**config.mk**
```make
export PLATFORM = ihp-sg13g2
export DESIGN_NAME = mmio_sig_host
export DESIGN_NICKNAME = d
export VERILOG_FILES = /design/src/rtl/mmio_sig_host.sv
export SDC_FILE = /design/constraint.sdc
export NUM_CORES = 1
export LEC_CHECK = 0
export ABC_AREA = 1
export BUFFER_PORTS_ARGS = -buffer_cell sg13g2_buf_1
export CAP_MARGIN = 20
export CORE_MARGIN = 22
export CORE_UTILIZATION = 50
export DETAILED_ROUTE_END_ITERATION = 10
export PLACE_DENSITY = 0.69
export SLEW_MARGIN = 20
export SYNTH_ARGS = -nofsm -noshare
export SYNTH_HDL_FRONTEND = slang
export SYNTH_SLANG_ARGS = --single-unit
```
**constraint.sdc**
```tcl
create_clock -name sysclk -period 3.37 [get_ports sysclk]
set_input_delay 0 -clock sysclk [delete_from_list [all_inputs] [get_ports sysclk]]
set_output_delay 0 -clock sysclk [all_outputs]
set_load 0.005 [all_outputs]
```
**src/rtl/mmio_sig_host.sv**
```systemverilog
// Compliance-test MMIO host: signature FIFO, halt decode and drain sequencing.
// Sits on the core data write port beside the backing memory.
module mmio_sig_host #(
  parameter int          FIFO_DEPTH = 16,
  parameter logic [31:0] SIG_ADDR   = 32'hF000_0004,
  parameter logic [31:0] HALT_ADDR  = 32'hF000_0000,
  parameter logic [31:0] HALT_MAGIC = 32'hCAFE_CAFE,
  localparam int         AW         = $clog2(FIFO_DEPTH),
  localparam int         CW         = AW + 1
) (
  input  logic          sysclk,
  input  logic          rst_in,
  input  logic [31:0]   dmem_wr_addr,
  input  logic [31:0]   dmem_wr_data,
  input  logic          dmem_wr_en,
  output logic          mem_wr_en,
  output logic [31:0]   sig_data,
  output logic          sig_valid,
  input  logic          sig_ready,
  output logic [CW-1:0] sig_count,
  output logic          overflow,
  output logic          halt_seen,
  output logic          done
);

  typedef enum logic [1:0] {
    S_RUN,
    S_DRAIN,
    S_DONE
  } state_t;

  state_t        state;
  logic [31:0]   mem [FIFO_DEPTH];
  logic [AW-1:0] wr_ptr;
  logic [AW-1:0] rd_ptr;
  logic [CW-1:0] cnt_nxt;

  logic sig_hit;
  logic halt_hit;
  logic full;
  logic pop;
  logic push;
  logic drop;

  assign sig_hit  = dmem_wr_en
                  & (dmem_wr_addr == SIG_ADDR);
  assign halt_hit = dmem_wr_en
                  & (dmem_wr_addr == HALT_ADDR)
                  & (dmem_wr_data == HALT_MAGIC);

  assign mem_wr_en = dmem_wr_en & ~halt_hit;

  assign sig_valid = (sig_count != '0);
  assign sig_data  = mem[rd_ptr];

  assign full = (sig_count == CW'(FIFO_DEPTH));
  assign pop  = sig_valid & sig_ready;

  // A full FIFO still takes a push when the head leaves this cycle.
  assign push = sig_hit & (state == S_RUN) & (~full | pop);
  assign drop = sig_hit & (state == S_RUN) & full & ~pop;

  assign cnt_nxt = sig_count
                 + {{AW{1'b0}}, push}
                 - {{AW{1'b0}}, pop};

  always_ff @(posedge sysclk) begin
    if (push && !rst_in)
      mem[wr_ptr] <= dmem_wr_data;
  end

  always_ff @(posedge sysclk) begin
    if (rst_in) begin
      state     <= S_RUN;
      wr_ptr    <= '0;
      rd_ptr    <= '0;
      sig_count <= '0;
      overflow  <= 1'b0;
      halt_seen <= 1'b0;
      done      <= 1'b0;
    end else begin
      if (push)
        wr_ptr <= wr_ptr + 1'b1;
      if (pop)
        rd_ptr <= rd_ptr + 1'b1;
      sig_count <= cnt_nxt;
      if (drop)
        overflow <= 1'b1;
      unique case (state)
        S_RUN: begin
          if (halt_hit) begin
            state     <= S_DRAIN;
            halt_seen <= 1'b1;
          end
        end
        S_DRAIN: begin
          if (cnt_nxt == '0) begin
            state <= S_DONE;
            done  <= 1'b1;
          end
        end
        S_DONE: begin
        end
        default: state <= S_RUN;
      endcase
    end
  end

endmodule
```
==> impl_metrics.csv, run 1 <==
group,metric,value,unit
sta,drv_slew,0,
detailed_routing,antenna_left,0,
detailed_routing,wl_per_cell,26.0,um
cts,cts_buffers,84,
sta,timing.setup.tns,0,ns
detailed_routing,via_per_inst,5.65,
grt,grtUsageTotal,10.1,%
detailed_routing,vias,22100,
detailed_routing,finalWirelength,102,mm
sta,whs,0.0425,ns
sta,worstMarginPinSlew,0.555,ns
sta,hold_viol_final,0,
power,power.density,281,nW/um2
grt,grt_pass1_wl,156,mm
worst_setup_path,crit_fanout,8,
hold_path,hp-class,"input port to flop",
worst_setup_path,reg2regPathDepth,14,
detailed_routing,first_pass_iters,5,
status,violations,"fanout limit",
logic_synthesis,yosysMostFrequentCell,"o21ai_1",
worst_setup_path,worst-r2r-setup-slack,1.25,ns
detailed_routing,drc,0,
worst_setup_path,cp_data_required_time,3.37,ns
cells_and_area,drive_gt1_share,10.1,%
worst_setup_path,worstSetupEndpointType,"output port",
place,gp_congestion,0.521,
cts,clk_pin_slew,0.02,ns
floorplanning,taps,0,
sta,period_minus_slack,2.33,ns
floorplanning,die_h,361,um
worst_setup_path,critical_path_arrival,2.33,ns
place,io_buffers,109,
logic_synthesis,yosysWarnings,1,
logic_synthesis,yosysUniqueCellTypes,30,
sta,rsz0062_at_grt,"false",
cts,root_buffer,"buf_16",
logic_synthesis,synth-seq-cells,534,
logic_synthesis,yosysSeqAreaShare,52.1,%
power,p_leak,2890,nW
logic_synthesis,syn_area_per_cell,16.7,um2
sta,fmax,0.430,GHz
logic_synthesis,syn_inst,3012,
grt,grt_max_degree,17,
worst_setup_path,reg2reg_to,"mem[4][16]",
floorplanning,core_area,99400,um2
logic_synthesis,synth.largest_area_cell,"dfrbpq_1",
flow_run,drv_cap,0,
logic_synthesis,netlist_area,50200,um2
sta,period_share,69.0,%
cells_and_area,syn_to_final_growth,14.8,%
floorplanning,rows,83,
power,ir_drop,21.4,mV
grt,grt_pass1_vias,22300,
sta,drv_fanout,1,
status,status,"complete, but fails checks",
floorplanning,initial_core_util,50.5,%
cts,htreeDepth,4,
cells_and_area,nets,3962,
grt,grt_overflow,0,
cts,cts_tree,"built",
cts,cts_resized,0,
floorplanning,dieWidth,361,um
cells_and_area,diodes,0,
worst_setup_path,crit_type,"flop to output port",
worst_setup_path,worstReg2RegStart,"state[1]",
logic_synthesis,yosys-top-cells-count,"712 x o21ai_1, 534 x dfrbpq_1, 451 x nand2_1",
floorplanning,dieArea,130000,um2
grt,antenna_found_initial,0,
cts,clk_latency,0.34,ns
worst_setup_path,start_kind,"flop",
cells_and_area,fillerInstances,5375,
cts,postCtsHoldBufs,34,
floorplanning,pin_count,110,
cts,ctsLongestPathBuffers,3,
logic_synthesis,netlist.area_leader.share,52.1,%
cts,postCtsSetupBuffers,0,
place,dp_hpwl,77.0,mm
sta,maxSlewHeadroom,77.8,%
cts,clock_sink_count,534,
sta,setup_viol,0,
worst_setup_path,crit_end,"sig_data[3]",
logic_synthesis,synth_area_leaders,"dfrbpq_1 52%, o21ai_1 13%, nand2_1 6.5%",
sta,fin_skew,0.0144,ns
detailed_routing,detail_route.iter0.violations,1101,
logic_synthesis,ys.flop_type,"dfrbpq_1",
==> layer usage <==
layer   global-route usage (%)  vias up  wire length [um]
Metal4                   0.136        4              3260
Metal1                       -    11700                 -
Metal3                    16.5      467             45700
Metal2                    24.7     9925             52500
Metal5                       0        -                38
==> metrics by stage <==
step	worst slack [ns]	instances	instance area, um2	util, %	power, mW
floorplan	1.98	3545	54100	-	9.60
global placement	1.31	3774	52700	53.0	10.0
detailed placement	1.27	3774	52700	53.0	10.1
CTS	0.998	3906	57700	58.0	16.2
global route	0.789	3906	57700	58.0	16.7
finish	1.04	3906	57700	58.0	16.2
==> logic make-up (layout without fill, tap and decap cells) <==
family	after synthesis	in the layout	synth area share, %
compound gates	930	930	16.9
flops	534	534	52.1
buf+inv	477	838	12.3
xor+xnor	4	4	0.116
simple gates	1066	1066	18.6
other cells	1	534	0.0144
==> cell usage in the layout (no fill, tap or decap), types with 34 or more instances in the layout <==
cell,instances
dlygate4sd3_1,34
nand3_1,206
o21ai_1,712
nand2_1,451
inv_1,213
buf_1,479
nand2_2,265
nor2_1,42
buf_16,97
a21oi_1,191
dfrbpq_1,534
tiehi,534
==> layout make-up <==
class	count	area [um2]	share of cell area [%]
Clock inverter	1	7.26	0.0126
Timing Repair Buffer	524	4130	7.17
Tie cell	534	3880	6.72
Multi-Input combinational cell	2000	17900	31.0
Clock buffer	97	4400	7.63
Sequential cell	534	26200	45.4
Inverter	216	1190	2.06
==> critical path, cell delays in order (launching register included) <==
cell      delay [ns]
dfrbpq_1        0.26
buf_1           0.17
buf_1           0.18
buf_1           0.21
buf_1           0.20
buf_1           0.20
buf_1           0.21
nand2_1         0.08
a21oi_1         0.09
a22oi_1         0.09
o21ai_1         0.19
buf_1           0.13
==> state kept, by name (all words and copies together), names as in the netlist, named ones only <==
name       cells
mem          512
sig_count      5
rd_ptr         4
wr_ptr         4
state          2
done           1
halt_seen      1
overflow       1
==> power breakdown <==
part | internal, mW | switching [mW]
combinational | 0.430 | 0.918
clock | 4.18 | 2.00
sequential | 8.64 | 0.0333
total | 13.2 | 2.96
==> worst min path at each step <==
stage	startpoint	end	slack, ns	cells past startpoint
after detailed placement	dmem_wr_en	mem_wr_en	0.24	4
after global routing	dmem_wr_data[17]	mem[9][17]	0.02	3
final	dmem_wr_data[31]	mem[10][31]	0.04	3
after floorplan	dmem_wr_en	mem_wr_en	0.07	2
after global placement	dmem_wr_en	mem_wr_en	0.24	4
after CTS	dmem_wr_data[17]	mem[12][17]	0.001	3
(Power assumes the default switching activity.)
==> inputs of run 2 (changes only) <==
==> constraint.sdc (replaced) <==
create_clock -name sysclk -period 2.4 [get_ports sysclk]
set_input_delay 0 -clock sysclk [delete_from_list [all_inputs] [get_ports sysclk]]
set_output_delay 0 -clock sysclk [all_outputs]
set_load 0.005 [all_outputs]
==> impl_metrics.csv, run 2 (same netlist as run 1, synthesis figures left out) <==
group,metric,value,unit
status,status,"complete, but fails checks",
status,violations,"fanout limit",
detailed_routing,wl_metal4,3.46,mm
worst_setup_path,crit_fanout,8,
sta,timing.setup.tns,0,ns
cells_and_area,nets,3984,
floorplanning,die_h,361,um
detailed_routing,top_layer,"Metal5",
power,ir_drop,18.2,mV
grt,antenna_found_initial,0,
detailed_routing,wl_per_cell,25.8,um
cts,cts_tree,"built",
floorplanning,rows,83,
detailed_routing,first_pass_iters,4,
cells_and_area,largest_register_ffs,512,
grt,grt_max_degree,17,
sta,worstMarginPinSlew,0.426,ns
sta,drv_fanout,1,
cells_and_area,top_regs,"mem (512), sig_count (5)",
cts,root_buffer,"buf_16",
cts,cts_buffers,84,
cells_and_area,diodes,0,
place,gp_congestion,0.521,
cts,ctsLongestPathBuffers,3,
cts,clk_latency,0.34,ns
cells_and_area,final_cell_mix,"712 x o21ai_1, 534 x dfrbpq_1, 534 x tiehi",
grt,grt_pass1_wl,155,mm
detailed_routing,wl_metal2,51.2,mm
cells_and_area,top_register,"mem",
cells_and_area,syn_to_final_growth,15.4,%
sta,rsz0062_at_grt,"false",
place,io_buffers,109,
cts,clk_pin_slew,0.02,ns
detailed_routing,vias,22200,
detailed_routing,finalWirelength,102,mm
sta,fin_skew,0.0173,ns
floorplanning,initial_core_util,50.5,%
flow_run,drv_cap,0,
sta,period_minus_slack,2.17,ns
sta,fin_ws,0.231,ns
sta,fmax,0.461,GHz
grt,grt_overflow,0,
sta,setup_viol,0,
worst_setup_path,start_kind,"flop",
worst_setup_path,cp_data_required_time,2.40,ns
power,p_leak,2880,nW
floorplanning,dieWidth,361,um
place,dp_worst_setup_slack,0.468,ns
worst_setup_path,worstSetupEndpointType,"output port",
cts,clock_sink_count,534,
floorplanning,taps,0,
sta,drv_slew,0,
sta,maxSlewHeadroom,83.0,%
cts,htreeDepth,4,
detailed_routing,wl_metal3,46.9,mm
detailed_routing,via_per_inst,5.64,
power,power.density,393,nW/um2
cells_and_area,final_common_cell,"o21ai_1",
cells_and_area,design_area,58000,um2
sta,hold_viol_final,0,
floorplanning,pin_count,110,
floorplanning,core_area,99400,um2
sta,period_share,90.4,%
detailed_routing,drc,0,
detailed_routing,detail_route.iter0.violations,1110,
place,dpl_cell_area,53000,um2
grt,grtUsageTotal,10.1,%
sta,whs,0.0371,ns
cells_and_area,drive_gt1_share,11.1,%
grt,grt_pass1_vias,22100,
detailed_routing,antenna_left,0,
worst_setup_path,critical_path_arrival,2.17,ns
floorplanning,dieArea,130000,um2
hold_path,hp-class,"input port to flop",
place,dp_hpwl,77.0,mm
worst_setup_path,crit_type,"flop to output port",
-- run 2: cell types whose count changed in the layout (fill, tap and decap cells not counted), sizes merged --
cell and delta:
buf +22
-- run 2: layer usage --
| metal | up-vias | GRT usage, % |
|---|---|---|
| Metal4 | 2 | 0.152 |
| Metal5 | - | 0 |
| Metal1 | 11700 | - |
| Metal2 | 10000 | 24.2 |
| Metal3 | 458 | 16.7 |
-- run 2: where the power goes --
group | internal [mW] | switching [mW]
logic | 0.610 | 1.29
clock network | 5.86 | 2.81
registers | 12.1 | 0.0541
total | 18.6 | 4.16
-- run 2: layout make-up --
class	instances	area, um2
Fill cell	5383	41400
Inverter	216	1190
Multi-Input combinational cell	2000	17900
Clock inverter	1	7.26
Sequential cell	534	26200
Timing Repair Buffer	546	4460
Tie cell	534	3880
Clock buffer	97	4400
-- run 2: stage by stage --
stage	utilization, %	power [mW]	instances
floorplan	-	13.5	3545
global placement	53.3	14.1	3796
CTS	58.3	22.8	3928
finish	58.3	22.8	3928
detailed placement	53.3	14.1	3796
global route	58.3	23.4	3928
-- run 2: path summary, 6_finish.rpt --
kind,startpoint,end,slack [ns],depth (start not counted)
hold reg to reg,overflow,overflow,0.28,2
setup reg to reg,state[1],mem[13][0],0.45,13
setup / recovery,flop,sig_data[11],0.23,10
hold / removal,dmem_wr_data[13],mem[5][13],0.04,3
-- run 2: timing repair --
item,CTS,global route
setup buffers,0,0
resized for setup,0,1
setup endpoints to repair,0,1
hold buffers,34,0
hold endpoints to repair,78,0
-- run 2: critical path: stages (launching register included) --
cell,delay (ns)
dfrbpq_1,0.30
buf_1,0.28
buf_1,0.18
buf_1,0.18
buf_1,0.17
buf_1,0.21
o21ai_1,0.11
o21ai_1,0.09
a22oi_1,0.07
o21ai_1,0.12
buf_1,0.12
